### config.mk
export PLATFORM = asap7
export DESIGN_NAME = step_move_scheduler
export DESIGN_NICKNAME = d
export VERILOG_FILES = /design/src/rtl/stepper_pkg.sv /design/src/rtl/pulse_phase_timer.sv /design/src/rtl/step_move_scheduler.sv
export SDC_FILE = /design/constraint.sdc
export NUM_CORES = 1
export LEC_CHECK = 0
export ABC_AREA = 1
export CAP_MARGIN = 10
export CORE_ASPECT_RATIO = 1.25
export CORE_MARGIN = 2
export CORE_UTILIZATION = 25
export CORNER = TC
export DETAILED_ROUTE_END_ITERATION = 16
export DONT_BUFFER_PORTS = 1
export MAX_ROUTING_LAYER = M5
export SLEW_MARGIN = 20
export SYNTH_ARGS = -nofsm -noshare
export SYNTH_HDL_FRONTEND = slang
export SYNTH_SLANG_ARGS = --single-unit
### constraint.sdc
# times in ps, capacitances in fF
create_clock -name clk -period 510 [get_ports clk]
set_input_delay 25.5 -clock clk [delete_from_list [all_inputs] [get_ports clk]]
set_output_delay 25.5 -clock clk [all_outputs]
set_load 1 [all_outputs]
### src/rtl/stepper_pkg.sv
// Shared types and constants for the two-axis step move scheduler.
package stepper_pkg;

    // Default step-count width, matching the radians-to-steps converter output
    localparam int STEP_W_DEF = 9;

    // Direction pin encoding
    localparam logic DIR_POS = 1'b1;
    localparam logic DIR_NEG = 1'b0;

    typedef enum logic [2:0] {
        S_IDLE    = 3'd0,
        S_CALC    = 3'd1,
        S_LATCH   = 3'd2,
        S_DSETUP  = 3'd3,
        S_STEP_HI = 3'd4,
        S_STEP_LO = 3'd5,
        S_DONE    = 3'd6
    } move_state_t;

endpackage

### src/rtl/pulse_phase_timer.sv
// Loadable down-counter that times each phase of a move. It reloads whenever
// the scheduler changes phase and raises expire while the count sits at zero,
// so a load value of N-1 gives a phase lasting N cycles.
module pulse_phase_timer #(
    parameter int W = 16
) (
    input  logic         clk,
    input  logic         reset,
    input  logic         load,
    input  logic [W-1:0] load_val,
    output logic         expire
);

    logic [W-1:0] count_reg;

    // Reload on a phase change, otherwise count down and park at zero
    always_ff @(posedge clk) begin
        if (!reset) begin
            count_reg <= '0;
        end else if (load) begin
            count_reg <= load_val;
        end else if (count_reg != '0) begin
            count_reg <= count_reg - 1'b1;
        end
    end

    assign expire = (count_reg == '0);

endmodule

### src/rtl/step_move_scheduler.sv
// Coordinated two-axis step/direction generator. Requests a step-count
// conversion, latches counts and directions, then emits Bresenham-interpolated
// step pulses so both joints finish on the same major-axis tick.
module step_move_scheduler
    import stepper_pkg::*;
#(
    parameter int STEP_W       = STEP_W_DEF,
    parameter int PERIOD_W     = 16,
    parameter int PULSE_HIGH   = 50,
    parameter int DIR_SETUP    = 10,
    parameter int CALC_TIMEOUT = 64
) (
    input  logic                clk,
    input  logic                reset,
    input  logic                start,
    input  logic                abort,
    input  logic [PERIOD_W-1:0] period,
    output logic                calc_en,
    input  logic                calc_ready,
    input  logic [STEP_W-1:0]   steps1_in,
    input  logic [STEP_W-1:0]   steps2_in,
    input  logic                dir1_in,
    input  logic                dir2_in,
    output logic                step1,
    output logic                step2,
    output logic                dir1,
    output logic                dir2,
    output logic                busy,
    output logic                done,
    output logic                aborted,
    output logic                timeout
);

    move_state_t state_reg, state_next;

    // Phase timer
    logic                tmr_load;
    logic [PERIOD_W-1:0] tmr_load_val;
    logic                tmr_expire;

    // Latched move parameters and Bresenham state
    logic [STEP_W-1:0]   major_reg, minor_reg, err_reg, tick_reg;
    logic                major_is_2_reg;
    logic                dir1_lat_reg, dir2_lat_reg;
    logic [PERIOD_W-1:0] period_reg;
    logic                minor_fire_reg;
    logic                abort_pend_reg;

    // Combinational helpers
    logic                lat_major_is_2;
    logic [STEP_W-1:0]   lat_major, lat_minor;
    logic [STEP_W:0]     err_sum, err_diff;
    logic                minor_fire;
    logic [STEP_W-1:0]   err_upd;
    logic                minor_step;

    // Registered outputs
    logic busy_reg, busy_next;
    logic calc_en_reg, calc_en_next;
    logic done_reg, done_next;
    logic step1_reg, step1_next;
    logic step2_reg, step2_next;
    logic aborted_reg, aborted_next;
    logic timeout_reg, timeout_next;
    logic dir1_reg, dir2_reg;

    pulse_phase_timer #(
        .W(PERIOD_W)
    ) u_timer (
        .clk      (clk),
        .reset    (reset),
        .load     (tmr_load),
        .load_val (tmr_load_val),
        .expire   (tmr_expire)
    );

    // Axis selection from the converter outputs; ties make axis 1 the major
    assign lat_major_is_2 = (steps2_in > steps1_in);
    assign lat_major      = lat_major_is_2 ? steps2_in : steps1_in;
    assign lat_minor      = lat_major_is_2 ? steps1_in : steps2_in;

    // Bresenham step: e = err + minor, minor axis steps when e reaches major
    assign err_sum    = {1'b0, err_reg} + {1'b0, minor_reg};
    assign err_diff   = err_sum - {1'b0, major_reg};
    assign minor_fire = (err_sum >= {1'b0, major_reg});
    assign err_upd    = minor_fire ? err_diff[STEP_W-1:0] : err_sum[STEP_W-1:0];

    // State register
    always_ff @(posedge clk) begin
        if (!reset) begin
            state_reg <= S_IDLE;
        end else begin
            state_reg <= state_next;
        end
    end

    // Next-state logic
    always_comb begin
        state_next = state_reg;
        case (state_reg)
            S_IDLE: begin
                if (start) state_next = S_CALC;
            end
            S_CALC: begin
                if (abort)           state_next = S_IDLE;
                else if (calc_ready) state_next = S_LATCH;
                else if (tmr_expire) state_next = S_DONE;
            end
            S_LATCH: begin
                state_next = (major_reg == '0) ? S_DONE : S_DSETUP;
            end
            S_DSETUP: begin
                if (abort)           state_next = S_DONE;
                else if (tmr_expire) state_next = S_STEP_HI;
            end
            S_STEP_HI: begin
                // A pending abort waits for the pulse to finish
                if (tmr_expire) state_next = (abort || abort_pend_reg) ? S_DONE : S_STEP_LO;
            end
            S_STEP_LO: begin
                if (abort)           state_next = S_DONE;
                else if (tmr_expire) state_next = (tick_reg == '0) ? S_DONE : S_STEP_HI;
            end
            S_DONE: begin
                state_next = S_IDLE;
            end
            default: begin
                state_next = S_IDLE;
            end
        endcase
    end

    // Phase timer reload value for the phase being entered
    always_comb begin
        tmr_load     = (state_next != state_reg);
        tmr_load_val = '0;
        case (state_next)
            S_CALC:    tmr_load_val = PERIOD_W'(CALC_TIMEOUT - 1);
            S_DSETUP:  tmr_load_val = PERIOD_W'(DIR_SETUP - 1);
            S_STEP_HI: tmr_load_val = PERIOD_W'(PULSE_HIGH - 1);
            S_STEP_LO: tmr_load_val = period_reg - PERIOD_W'(PULSE_HIGH + 1);
            default:   tmr_load_val = '0;
        endcase
    end

    // Move datapath: latch conversion results, drive direction pins, run Bresenham
    always_ff @(posedge clk) begin
        if (!reset) begin
            major_reg      <= '0;
            minor_reg      <= '0;
            err_reg        <= '0;
            tick_reg       <= '0;
            major_is_2_reg <= 1'b0;
            dir1_lat_reg   <= DIR_NEG;
            dir2_lat_reg   <= DIR_NEG;
            period_reg     <= '0;
            minor_fire_reg <= 1'b0;
            abort_pend_reg <= 1'b0;
            dir1_reg       <= DIR_NEG;
            dir2_reg       <= DIR_NEG;
        end else begin
            // Results are captured while calc_ready is known to be valid
            if (state_reg == S_CALC && state_next == S_LATCH) begin
                major_reg      <= lat_major;
                minor_reg      <= lat_minor;
                major_is_2_reg <= lat_major_is_2;
                err_reg        <= lat_major >> 1;
                tick_reg       <= lat_major;
                dir1_lat_reg   <= dir1_in ? DIR_POS : DIR_NEG;
                dir2_lat_reg   <= dir2_in ? DIR_POS : DIR_NEG;
                period_reg     <= (period < PERIOD_W'(PULSE_HIGH + 1)) ?
                                  PERIOD_W'(PULSE_HIGH + 1) : period;
            end
            // Direction pins move on the LATCH exit edge, starting the setup window
            if (state_reg == S_LATCH) begin
                dir1_reg <= dir1_lat_reg;
                dir2_reg <= dir2_lat_reg;
            end
            if (state_next == S_STEP_HI && state_reg != S_STEP_HI) begin
                err_reg        <= err_upd;
                minor_fire_reg <= minor_fire;
            end
            if (state_reg == S_STEP_HI && state_next == S_STEP_LO) begin
                tick_reg <= tick_reg - 1'b1;
            end
            abort_pend_reg <= (state_reg == S_STEP_HI) && (state_next == S_STEP_HI) &&
                              (abort || abort_pend_reg);
        end
    end

    // Output decode from the next state so every pin is registered
    always_comb begin
        minor_step   = (state_reg == S_STEP_HI) ? minor_fire_reg : minor_fire;
        busy_next    = (state_next != S_IDLE);
        calc_en_next = (state_next == S_CALC);
        done_next    = (state_next == S_DONE);
        step1_next   = (state_next == S_STEP_HI) && (major_is_2_reg ? minor_step : 1'b1);
        step2_next   = (state_next == S_STEP_HI) && (major_is_2_reg ? 1'b1 : minor_step);
        aborted_next = aborted_reg;
        timeout_next = timeout_reg;
        if (state_reg == S_IDLE && state_next == S_CALC) begin
            aborted_next = 1'b0;
            timeout_next = 1'b0;
        end
        if (state_reg == S_CALC && state_next == S_DONE) begin
            timeout_next = 1'b1;
        end
        if (state_next == S_DONE && (abort || abort_pend_reg) &&
            (state_reg == S_DSETUP || state_reg == S_STEP_HI || state_reg == S_STEP_LO)) begin
            aborted_next = 1'b1;
        end
    end

    // Output registers
    always_ff @(posedge clk) begin
        if (!reset) begin
            busy_reg    <= 1'b0;
            calc_en_reg <= 1'b0;
            done_reg    <= 1'b0;
            step1_reg   <= 1'b0;
            step2_reg   <= 1'b0;
            aborted_reg <= 1'b0;
            timeout_reg <= 1'b0;
        end else begin
            busy_reg    <= busy_next;
            calc_en_reg <= calc_en_next;
            done_reg    <= done_next;
            step1_reg   <= step1_next;
            step2_reg   <= step2_next;
            aborted_reg <= aborted_next;
            timeout_reg <= timeout_next;
        end
    end

    assign busy    = busy_reg;
    assign calc_en = calc_en_reg;
    assign done    = done_reg;
    assign step1   = step1_reg;
    assign step2   = step2_reg;
    assign aborted = aborted_reg;
    assign timeout = timeout_reg;
    assign dir1    = dir1_reg;
    assign dir2    = dir2_reg;

endmodule

# Word-level counts from Yosys, hierarchy flattened
# Index checks and enable logic that the tools add are counted.
totals:
  output_inout_bits: 9
  inputBits: 41
  regBits: 85
  elab_cells: 99
op_classes:
  reduce_logical: 25
  n_eq_ne: 13
  order_cmp: 3
  mux: 32
  n_addsub: 5
ops:
  columns: ["op", "count"]
  rows:
  - ["$pmux 16 s4", 1]
  - ["$mux 9", 7]
  - ["$mux 16", 3]
  - ["$mux 3", 10]
  - ["$logic_not 9->1", 2]
  - ["$pmux 3 s6", 1]
  - ["$logic_not 16->1", 1]
  - ["$lt 16x6->1 const B", 1]
  - ["$reduce_bool 16->1", 1]
  - ["$sub 16x1->16 const B", 1]
  - ["$sub 16x6->16 const B", 1]
  - ["$eq 3x3->1 const B", 5]
  - ["$eq 3x2->1 const B", 4]
  - ["$logic_and 1x1->1", 11]
  - ["$add 9x9->10", 1]
  - ["$ge 10x9->1", 1]
  - ["$reduce_bool 2->1", 5]
  - ["$gt 9x9->1", 1]
  - ["$sub 9x1->9 const B", 1]
  - ["$sub 9x9->9", 1]
  - ["$mux 1", 8]
  - ["$eq 3x1->1 const B", 2]
  - ["$mux 2", 2]
  - ["$logic_not 3->1", 1]
  - ["4 further kinds", 6]

# Longest topological paths before layout
# Gate-level depths: netlist of the first run.
depth:
  word_depth: 9
  ltp_mapped: 18
  ltp_nobuf: 17

# Hierarchy
# From an unflattened synthesis of the first run, not the netlist that was laid out.
unflattened:
  cells_unflattened: 858
  area_unflattened_um2: 99.858
by_module_without_submodules:
  columns: ["module", "n_inst", "seq_area_each_um2", "cells_each", "area_per_inst_um2"]
  rows:
  - ["step_move_scheduler", 1, 20.120, 714, 82.275]
  - ["pulse_phase_timer", 1, 4.666, 144, 17.583]

# Worst setup path after synthesis of the first run
# No wires, ideal clock.
synth_path:
  path_kind: "register to register"
  start: "register minor_reg[0]"
  end: "register err_reg[8]"
  required_ps: 488.5
  path_buffers: 0
  stages_incl_launch_ff: 16
  setup_time_ps: 21.5
  setup_slack_ps: -12.5
  period_less_slack_ps: 522.5
  arrival_time_ps: 501.0
  cell_sequence: "DFFHQNx1 -> NOR2x2 -> FAx1 -> FAx1 -> INVx1 -> FAx1 -> FAx1 -> AND2x2 -> INVx1 -> AOI21x1 -> OAI21x1 -> NAND3x1 -> OAI21x1 -> OA21x2 -> OAI21x1 -> AOI21x1"
synth_between:
  elab_chain_len: 4
  elab_cells_between_ends: 5
  cone_classes: "add/sub (2); order compare (1); mux (2)"
synth_lines:
  columns: ["item", "line", "rtl"]
  rows:
  - ["start: declaration", "step_move_scheduler.sv:42", "logic [STEP_W-1:0] major_reg, minor_reg, err_reg, tick_reg;"]
  - ["start signal: assignment", "step_move_scheduler.sv:165", "minor_reg <= lat_minor;"]
  - ["$add 9x9->10 *", "step_move_scheduler.sv:83", "assign err_sum = {1'b0, err_reg} + {1'b0, minor_reg};"]
  - ["$sub 9x9->9 / $ge 10x9->1 (equally long branches)", "step_move_scheduler.sv:84, step_move_scheduler.sv:85", null]
  - ["$mux 9 *", "step_move_scheduler.sv:86", "assign err_upd = minor_fire ? err_diff[STEP_W-1:0] : err_sum[STEP_W-1:0];"]
  - ["$mux 9 *", "step_move_scheduler.sv:179", "if (state_next == S_STEP_HI && state_reg != S_STEP_HI) begin"]
  - ["end signal: assignment", "step_move_scheduler.sv:167", "err_reg <= lat_major >> 1;"]
  - ["end signal: assignment", "step_move_scheduler.sv:180", "err_reg <= err_upd;"]
  - ["end: declaration", "step_move_scheduler.sv:42", null]
# Every way passes the cells marked *; elsewhere a longest branch is shown, timed or not.
# A chain may end at the register's enable or synchronous reset.

# Worst setup path after layout of the first run
layout_path:
  start: "register err_reg[0]"
  end: "register step2_reg, in the netlist step2"
layout_between:
  elab_chain_len: 5
layout_lines:
  columns: ["item", "line", "rtl"]
  rows:
  - ["$add 9x9->10", "step_move_scheduler.sv:83", null]
  - ["$ge 10x9->1", "step_move_scheduler.sv:85", "assign minor_fire = (err_sum >= {1'b0, major_reg});"]
  - ["$mux 1", "step_move_scheduler.sv:193", "minor_step = (state_reg == S_STEP_HI) ? minor_fire_reg : minor_fire;"]
  - ["$mux 1", "step_move_scheduler.sv:198", "step2_next = (state_next == S_STEP_HI) && (major_is_2_reg ? 1'b1 : minor_step);"]
  - ["$logic_and 1x1->1", "step_move_scheduler.sv:198", null]
  - ["end signal: assignment", "step_move_scheduler.sv:229", "step2_reg <= step2_next;"]
  - ["end: declaration", "step_move_scheduler.sv:62", "logic step2_reg, step2_next;"]
# No other way between the ends.

==> results.txt, run 1 <==
status: completed
FF+latch count, synth: 85
Required @ worst endpoint: 548 ps
dominant synthesized flop cell: DFFHQNx1
cells after synthesis: 789
hold_ws: 2.389 ps
placed cell areas: 99.30 um^2
first-pass GRT wire length: 3119 um
DR iter-0 viols: 67
synth cell count leaders: NAND2x1, INVx1, AOI21x1
share of layout cells above drive strength 1: 26.89%
Core ar.: 376.7 um^2
DR WL/cell: 2.009 um
Pins Over Slew Limit: 0
Layout Cells excl Fill: 993
f_max: 2.068 GHz
Ys Warns: 1
final hold vios: 0
leading area contributor after synthesis: DFFHQNx1
Least-Margin Pin Slew: 215.6 ps
Design Area, Final: 105.7 um^2
gpl congestion: 0.6287
vias in the first global route: 6155
via-per-instance ratio: 6.488
hpwl dp: 1601 um
Post-route DRC: 0
Routed Antenna Nets: 0
grt ovf: 0
Async SR Flop Fraction: 0%
Netlist Area Pre-Place: 95.75 um^2
num rows: 80
Final Critical Period: 483.6 ps
CP endpoint kind: flip-flop
Final setup viols: 0
kind of critical path: flip-flop to flip-flop
syn avg cell area: 0.1214 um^2
reg2reg setup slack: 26 ps
PortBufs: 0
CTS tree: done
P&R area growth vs syn: 10.42%
CTS buffer count: 9
top cell type's share of synthesized area: 25.89%
largest cells by area after synthesis: DFFHQNx1, AOI21x1, NAND2x1
Final #Nets: 874
pin count of the biggest net entering global routing: 36
critical path peak fanout: 8
area share of and/or/nand/nor cells after synthesis: 28.60%
Hold Path Stages: 3
die extent in y: 25.88 um
post-route clock period utilization: 94.82%
Setup Skew: 4.789 ps
HP Class: primary input to flip-flop
Routed WL: 1995 um
Max clock buf depth: 2
xor/xnor cell area share of the yosys netlist: 7.385%
compound-gate portion of the synthesized area: 29.54%
Max-Cap Viols: 0
io pins: 50
R2R Path End: step2
worst skew pair latency: 57 ps
Clk pin slew, worst setup/hold paths: 18 ps
RSZ-0062 raised after global routing: no
Root Driver: BUFx8
clock net sink count: 85
# placed instances: 940
post-synthesis adder-cell area fraction: 1.203%
origin of the critical flop-to-flop path: err_reg[0]
Final Util: 28.06%
drt pass-1 iters: 4
Worst setup SP type: flip-flop
Reg2Reg Depth: 16
max_slew headroom: 32.62%
most frequent cell after synthesis: NAND2x1
Initial Util: 25.41%
gr usage total: 5.679%
syn nets: 835
DIE WIDTH: 21.50 um
startpoint of the worst hold path: steps2_in[2]
Min-Delay Endpoint: major_reg[2]
diode count: 0
H-tree depth: 3
total die area: 556.5 um^2
WP data arrival: 521 ps
via count: 6443
post-synth cell types: 40
largest family of logic cells by synthesized area: compound AO/OA/AOI/OAI gates
CTS resizes: 0
sequential area share after synthesis: 25.89%
-- per-layer routing --
layer	GRT usage [%]	wire length, um
M2	9.373	779
M3	9.240	1011
M4	1.393	139
M5	1.075	65
M6	-	0
M7	-	0
-- worst max-delay path, cell delays in order (launching register included) --
cell,delay [ps]
DFFHQNx1,63
NOR2x2,21
FAx1,50
BUFx3,26
FAx1,23
INVx1,17
FAx1,30
FAx1,42
AND2x2,38
OAI21x1,15
AOI21x1,17
NOR3x1,16
AOI21x1,14
BUFx6f,25
BUFx3,22
AO21x1,26
AOI211x1,16
-- layout make-up --
cell class | count | area [um^2]
clock buffers | 14 | 3.295
clock inverters | 2 | 0.2333
fillers | 1686 | 271.0
inverters | 95 | 4.272
multi-input cells | 582 | 63.89
flip-flops and latches | 85 | 24.79
well taps | 160 | 4.666
repair buffers | 55 | 4.578
-- timing repair --
action | in CTS | in global routing
endpoints found under the hold margin | 37 | 5
setup endpoints to repair | 12 | 7
hold buffers | 27 | 5
pin swaps | 1 | 2
setup buffers | 1 | 4
cloned | 0 | 0
-- worst max-delay path by stage --
| stage | startpoint | endpoint | slack (ps) | depth (start not counted) |
|---|---|---|---|---|
| floorplan | minor_reg[0] | err_reg[8] | -10 | 15 |
| global placement | err_reg[0] | err_reg[2] | -13 | 16 |
| detailed placement | err_reg[0] | err_reg[3] | -20 | 16 |
| CTS | err_reg[0] | err_reg[3] | 7 | 17 |
| global route | err_reg[0] | step2 | 12 | 16 |
| finish | err_reg[0] | step2 | 26 | 16 |
-- logic make-up (layout without fill, tap and decap cells) --
kind of cell | after synthesis | after routing
flip-flops | 85 | 85
adder cells (fa/ha/maj) | 6 | 6
XOR/XNOR | 44 | 44
AND/OR/NAND/NOR | 283 | 283
buffers and inverters | 122 | 166
AO/OA/AOI/OAI | 249 | 249
-- placed cells by master, fill, tap and decap left out, drive strengths merged, types with 28 or more instances in the layout --
master	Yosys	routed
NOR2	87	87
BUF	27	69
XOR2	30	30
AND2	28	28
AO21	36	36
DFFHQN	85	85
OAI21	58	58
INV	95	97
AOI21	88	88
NAND2	109	109
-- stage by stage --
stage | setup TNS [ps] | worst slack, ps
5_1_grt | 0 | 12.09
3_5_place_dp | -134.1 | -19.99
4_1_cts | 0 | 7.033
2_1_floorplan | -29.11 | -10.34
6_report | 0 | 26.39
3_3_place_gp | -75.47 | -13.46
Power of run 1 is left out: the tool's default activity adds up to more than one toggle a clock period on the data nets, which glitch-free logic cannot reach.
==> inputs of run 2 (changes only) <==
- GPL_TIMING_DRIVEN: default -> 0
- SETUP_SLACK_MARGIN: default -> 5.0
==> run 2 against run 1 <==
- fmax shrank 1.4%
- via count grew 2.9%
- routed wire length grew 11%
- critical endpoint is now err_reg[2]
- hold slack gained 0.32 ps
- core utilization grew 0.45 points
- register-to-register slack lost 7 ps
- sequential share of layout area shrank 0.36 points
- largest cell class unchanged
- first-iteration DRC count grew 36%
- setup slack lost 7.0 ps
- die area is the same
- critical path type unchanged
==> results.txt, run 2 (same netlist as run 1, synthesis figures left out) <==
CP endpoint kind: flip-flop (unchanged)
Root Driver: BUFx8 (unchanged)
Max-Cap Viols: 0 (unchanged)
vias in the first global route: 6230 (was 6155)
most frequent cells in the layout: NAND2x1, AOI21x1, INVx1, DFFHQNx1, NOR2x1 (unchanged)
startpoint of the worst hold path: steps2_in[7] (was steps2_in[2])
Core ar.: 376.7 um^2 (unchanged)
WP data arrival: 533 ps (was 521 ps)
via count: 6630 (was 6443)
Post-route DRC: 0 (unchanged)
P&R area growth vs syn: 12.20% (was 10.42%)
status: completed (unchanged)
io pins: 50 (unchanged)
Final setup viols: 0 (unchanged)
Pins Over Slew Limit: 0 (unchanged)
gr usage total: 6.183% (was 5.679%)
PortBufs: 0 (unchanged)
RSZ-0062 raised after global routing: yes (was no)
H-tree depth: 3 (unchanged)
Worst setup SP type: flip-flop (unchanged)
diode count: 0 (unchanged)
max_slew headroom: 72.18% (was 32.62%)
final hold vios: 0 (unchanged)
Multi-input gate area: 64.01 um^2 (was 63.89 um^2)
Initial Util: 25.41% (unchanged)
Least-Margin Pin Slew: 89.01 ps (was 215.6 ps)
hpwl dp: 1763 um (was 1601 um)
Final #Nets: 894 (was 874)
Final Util: 28.51% (was 28.06%)
via-per-instance ratio: 6.545 (was 6.488)
first-pass GRT wire length: 3320 um (was 3119 um)
commonest non-fill, non-tap cell in the layout: NAND2x1 (unchanged)
share of layout cells above drive strength 1: 29.19% (was 26.89%)
DIE WIDTH: 21.50 um (unchanged)
DR iter-0 viols: 91 (was 67)
pin count of the biggest net entering global routing: 15 (was 36)
HP Class: primary input to flip-flop (unchanged)
Max clock buf depth: 2 (unchanged)
drt pass-1 iters: 3 (was 4)
CTS tree: done (unchanged)
CTS buffer count: 9 (unchanged)
die extent in y: 25.88 um (unchanged)
Routed Antenna Nets: 0 (unchanged)
gpl congestion: 0.6247 (was 0.6287)
fillers: 1681 (was 1686)
critical path peak fanout: 5 (was 8)
num rows: 80 (unchanged)
grt ovf: 0 (unchanged)
post-route clock period utilization: 96.19% (was 94.82%)
kind of critical path: flip-flop to flip-flop (unchanged)
Register Area: 24.80 um^2 (was 24.79 um^2)
clock net sink count: 85 (unchanged)
DR WL/cell: 2.181 um (was 2.009 um)
Clk pin slew, worst setup/hold paths: 17 ps (was 18 ps)
Routed WL: 2209 um (was 1995 um)
total die area: 556.5 um^2 (unchanged)
Final Critical Period: 490.6 ps (was 483.6 ps)
worst skew pair latency: 56 ps (was 57 ps)
Required @ worst endpoint: 552 ps (was 548 ps)
Setup Skew: 3.365 ps (was 4.789 ps)
f_max: 2.038 GHz (was 2.068 GHz)
origin of the critical flop-to-flop path: minor_reg[0] (was err_reg[0])
CP startpoint: minor_reg[0] (was err_reg[0])
-- run 2: cell types whose count changed in the layout (fill, tap and decap cells not counted), moves of 2 or more --
cell	before	now
BUFx2	32	39
BUFx24	3	1
BUFx3	19	22
BUFx4f	0	3
BUFx6f	4	13
INVx1	87	85
INVx2	8	10
-- run 2: stage by stage --
step / std cells / setup WS, ps / setup TNS (ps) / hold slack [ps] / instance area (um^2)
final: 1013 / 19.41 / 0 / 2.708 / 107.4
after global routing: 1013 / 0.7002 / 0 / 0.4934 / 107.4
after CTS: 994 / 7.598 / 0 / 0.1892 / 105.6
after detailed placement: 949 / -68.59 / -643.7 / 36.71 / 100.4
after global placement: 949 / -64.54 / -609.2 / 36.59 / 100.4
after floorplan: 789 / -10.34 / -29.11 / 36.34 / 95.76
-- run 2: timing repair --
item / CTS / global route
hold buffers: 20 / 6
hold endpoints to repair: 16 / 6
setup buffers: 9 / 11
pin swaps: 4 / 21
setup endpoints to repair: 12 / 12
gates resized for setup: 2 / 7
cloned: 0 / 2
-- run 2: final cells by class --
cell class / instances / share of cell area [%]
sequential: 85 / 23.09
inverter: 95 / 4.004
multi-input combinational: 582 / 59.58
buffer: 27 / 2.687
tap: 160 / 4.343
timing repair buffer: 48 / 3.665
clock buffer: 14 / 2.429
clock inverter: 2 / 0.2036
-- run 2: metal layers --
layer,share of wire [%],track usage (%),routed length [um],vias up
M1,-,-,-,2712
M2,37,9.817,827,3659
M3,52,10.32,1154,223
M4,6.7,1.505,149,36
M5,3.5,1.267,77,0
M6,0,-,0,0
M7,0,-,0,-
-- run 2: final timing paths --
| path | to | slack [ps] | cells past startpoint |
|---|---|---|---|
| hold reg to reg | dir2 | 53 | 1 |
| setup / recovery | err_reg[2] | 19 | 19 |
| hold / removal | major_reg[7] | 3 | 3 |
| setup reg to reg | err_reg[2] | 19 | 19 |
-- run 2: critical path, stage by stage (launching register included) --
cell	delay (ps)
DFFHQNx2	71
NOR2x2	20
FAx1	51
BUFx3	27
FAx1	17
INVx1	20
FAx1	29
FAx1	33
BUFx3	29
NOR2x2	12
INVx2	11
OAI21x1	13
AOI21x1	20
NOR3x1	21
AOI21x1	21
BUFx6f	25
NAND2x1	11
NAND2x1	14
AOI21x1	11
AOI21x1	15
Power of run 2 is left out for the same reason.
==> inputs of run 3 (changes only) <==
- CORE_ASPECT_RATIO: 1.25 -> 1.5
==> run 3 against run 2 <==
- die area rose by 0.40%
- setup slack improved by 8.7 ps
- cell count rose by 0.89%
- critical path depth fell by 2
- via count barely moved
- non-clock buffer count fell by 6
- hold slack barely moved
- critical endpoint is now err_reg[8]
- largest cell class unchanged
==> results.txt, run 3 (same netlist as run 1, synthesis figures left out) <==
most used cell, CP: FAx1
worst skew pair latency: 55 ps (was 56 ps)
via-per-instance ratio: 6.481 (was 6.545)
gr usage total: 6.212% (was 6.183%)
clock net sink count: 85 (unchanged)
die extent in y: 27.97 um (was 25.88 um)
final hold vios: 0 (unchanged)
f_max: 2.075 GHz (was 2.038 GHz)
status: completed (unchanged)
Post-route DRC: 0 (unchanged)
DR iter-0 viols: 62 (was 91)
max_slew headroom: 71.45% (was 72.18%)
DIE WIDTH: 19.98 um (was 21.50 um)
PnR worst setup slack: 28.11 ps (was 19.41 ps)
io pins: 50 (unchanged)
M3 routed wirelength: 1226 um (was 1154 um)
Setup Slack @ Placement: -71.96 ps (was -68.59 ps)
origin of the critical flop-to-flop path: minor_reg[0] (unchanged)
PortBufs: 0 (unchanged)
Routed Antenna Nets: 0 (unchanged)
CTS buffer count: 9 (unchanged)
crit-path cells: NOR2x2, FAx1, BUFx3, FAx1, INVx1, FAx1, FAx1, AND2x2, INVx2, AOI21x1, OAI21x1, NAND3x1, OAI21x1, BUFx3, OA21x2, OAI21x1, AOI21x1 (was NOR2x2, FAx1, BUFx3, FAx1, INVx1, FAx1, FAx1, BUFx3, NOR2x2, INVx2, OAI21x1, AOI21x1, NOR3x1, AOI21x1, BUFx6f, NAND2x1, NAND2x1, AOI21x1, AOI21x1)
grt ovf: 0 (unchanged)
CP max-delay cell: DFFHQNx2 (unchanged)
Max clock buf depth: 2 (unchanged)
most frequent cells in the layout: NAND2x1, AOI21x1, INVx1, DFFHQNx1, NOR2x1 (unchanged)
critical path peak fanout: 5 (unchanged)
RSZ-0062 raised after global routing: no (was yes)
commonest non-fill, non-tap cell in the layout: NAND2x1 (unchanged)
Clk pin slew, worst setup/hold paths: 17 ps (about the same)
Register Area: 24.80 um^2 (unchanged)
HP Class: primary input to flip-flop (unchanged)
Worst setup SP type: flip-flop (unchanged)
Final setup viols: 0 (unchanged)
Pins Over Slew Limit: 0 (unchanged)
Routed WL: 2250 um (was 2209 um)
CP max stage delay: 69 ps (was 71 ps)
Min-Delay Endpoint: period_reg[10] (was major_reg[7])
vias in the first global route: 6212 (was 6230)
H-tree depth: 3 (unchanged)
Required @ worst endpoint: 550 ps (was 552 ps)
reg2reg setup slack: 28 ps (was 19 ps)
Least-Margin Pin Slew: 91.35 ps (was 89.01 ps)
diode count: 0 (unchanged)
wl on M2: 797 um (was 827 um)
Multi-input gate area: 63.89 um^2 (was 64.01 um^2)
CP endpoint kind: flip-flop (unchanged)
R2R Path End: err_reg[8] (was err_reg[2])
Root Driver: BUFx8 (unchanged)
startpoint of the worst hold path: period[10] (was steps2_in[7])
WP data arrival: 522 ps (was 533 ps)
delay-heaviest family, CP: adder cells (unchanged)
Buf+Inv Stages, Crit Path: 4 (was 5)
Design Area, Final: 106.7 um^2 (was 107.4 um^2)
first-pass GRT wire length: 3377 um (was 3320 um)
Max-Cap Viols: 0 (unchanged)
Final #Nets: 888 (was 894)
pin count of the biggest net entering global routing: 13 (was 15)
Setup Skew: 3.195 ps (was 3.365 ps)
post-route clock period utilization: 94.49% (was 96.19%)
setup_tns: 0 ps (unchanged)
via count: 6624 (was 6630)
P&R area growth vs syn: 11.41% (was 12.20%)
total die area: 558.7 um^2 (was 556.5 um^2)
Reg2Reg Depth: 17 (was 19)
Core ar.: 377.2 um^2 (was 376.7 um^2)
# placed instances: 965 (was 949)
kind of critical path: flip-flop to flip-flop (unchanged)
share of layout cells above drive strength 1: 28.49% (was 29.19%)
num rows: 88 (was 80)
Final Critical Period: 481.9 ps (was 490.6 ps)
M4 WL: 145 um (was 149 um)
CTS tree: done (unchanged)
DR WL/cell: 2.202 um (was 2.181 um)
Initial Util: 25.38% (was 25.41%)
placed cell areas: 100.9 um^2 (was 100.4 um^2)
gpl congestion: 0.6297 (was 0.6247)
hpwl dp: 1833 um (was 1763 um)
Layout Cells excl Fill: 1022 (was 1013)
Hold Path Stages: 2 (was 3)
fillers: 1708 (was 1681)
drt pass-1 iters: 3 (unchanged)
run 3: changes by cell type in the layout (fill, tap and decap cells not counted), sizes merged:
| cell | change |
|---|---|
| BUF | -6 |
| INV | -1 |
run 3: how the worst max path moves through the flow:
stage / startpoint / to / depth (start not counted)
after floorplan: minor_reg[0] / err_reg[8] / 15
after global placement: minor_reg[0] / err_reg[8] / 15
after detailed placement: minor_reg[0] / err_reg[8] / 15
after CTS: minor_reg[0] / err_reg[2] / 19
after global routing: minor_reg[0] / err_reg[2] / 18
final: minor_reg[0] / err_reg[8] / 17
run 3: timing repair:
action	in CTS	in global routing
setup buffers	9	11
resized for setup	2	6
endpoints found under the setup margin	12	11
hold endpoints to repair	16	1
pin swaps	6	9
hold buffers	20	1
cloned	0	1
run 3: metal layers:
layer,share of wire (%),vias up,global-route usage (%)
M7,0,-,-
M1,-,2699,-
M5,3.6,0,1.549
M4,6.4,40,1.137
M2,35,3650,9.416
M3,54,235,10.81
M6,0,0,-
run 3: layout make-up:
cell class	count	area share, %
plain buffers	27	2.706
multi-input cells	582	59.90
clock buffers	14	1.941
flip-flops and latches	85	23.25
repair buffers	42	3.267
well taps	176	4.811
clock inverters	1	0.06834
inverters	95	4.060
run 3: per-stage QoR:
step,hold WS [ps],util [%]
2_1_floorplan,36.34,-
5_1_grt,0.1203,28.28
3_5_place_dp,36.67,26.75
4_1_cts,0.4189,27.95
6_report,2.713,28.28
3_3_place_gp,36.54,26.75
Power of run 3 is left out for the same reason.
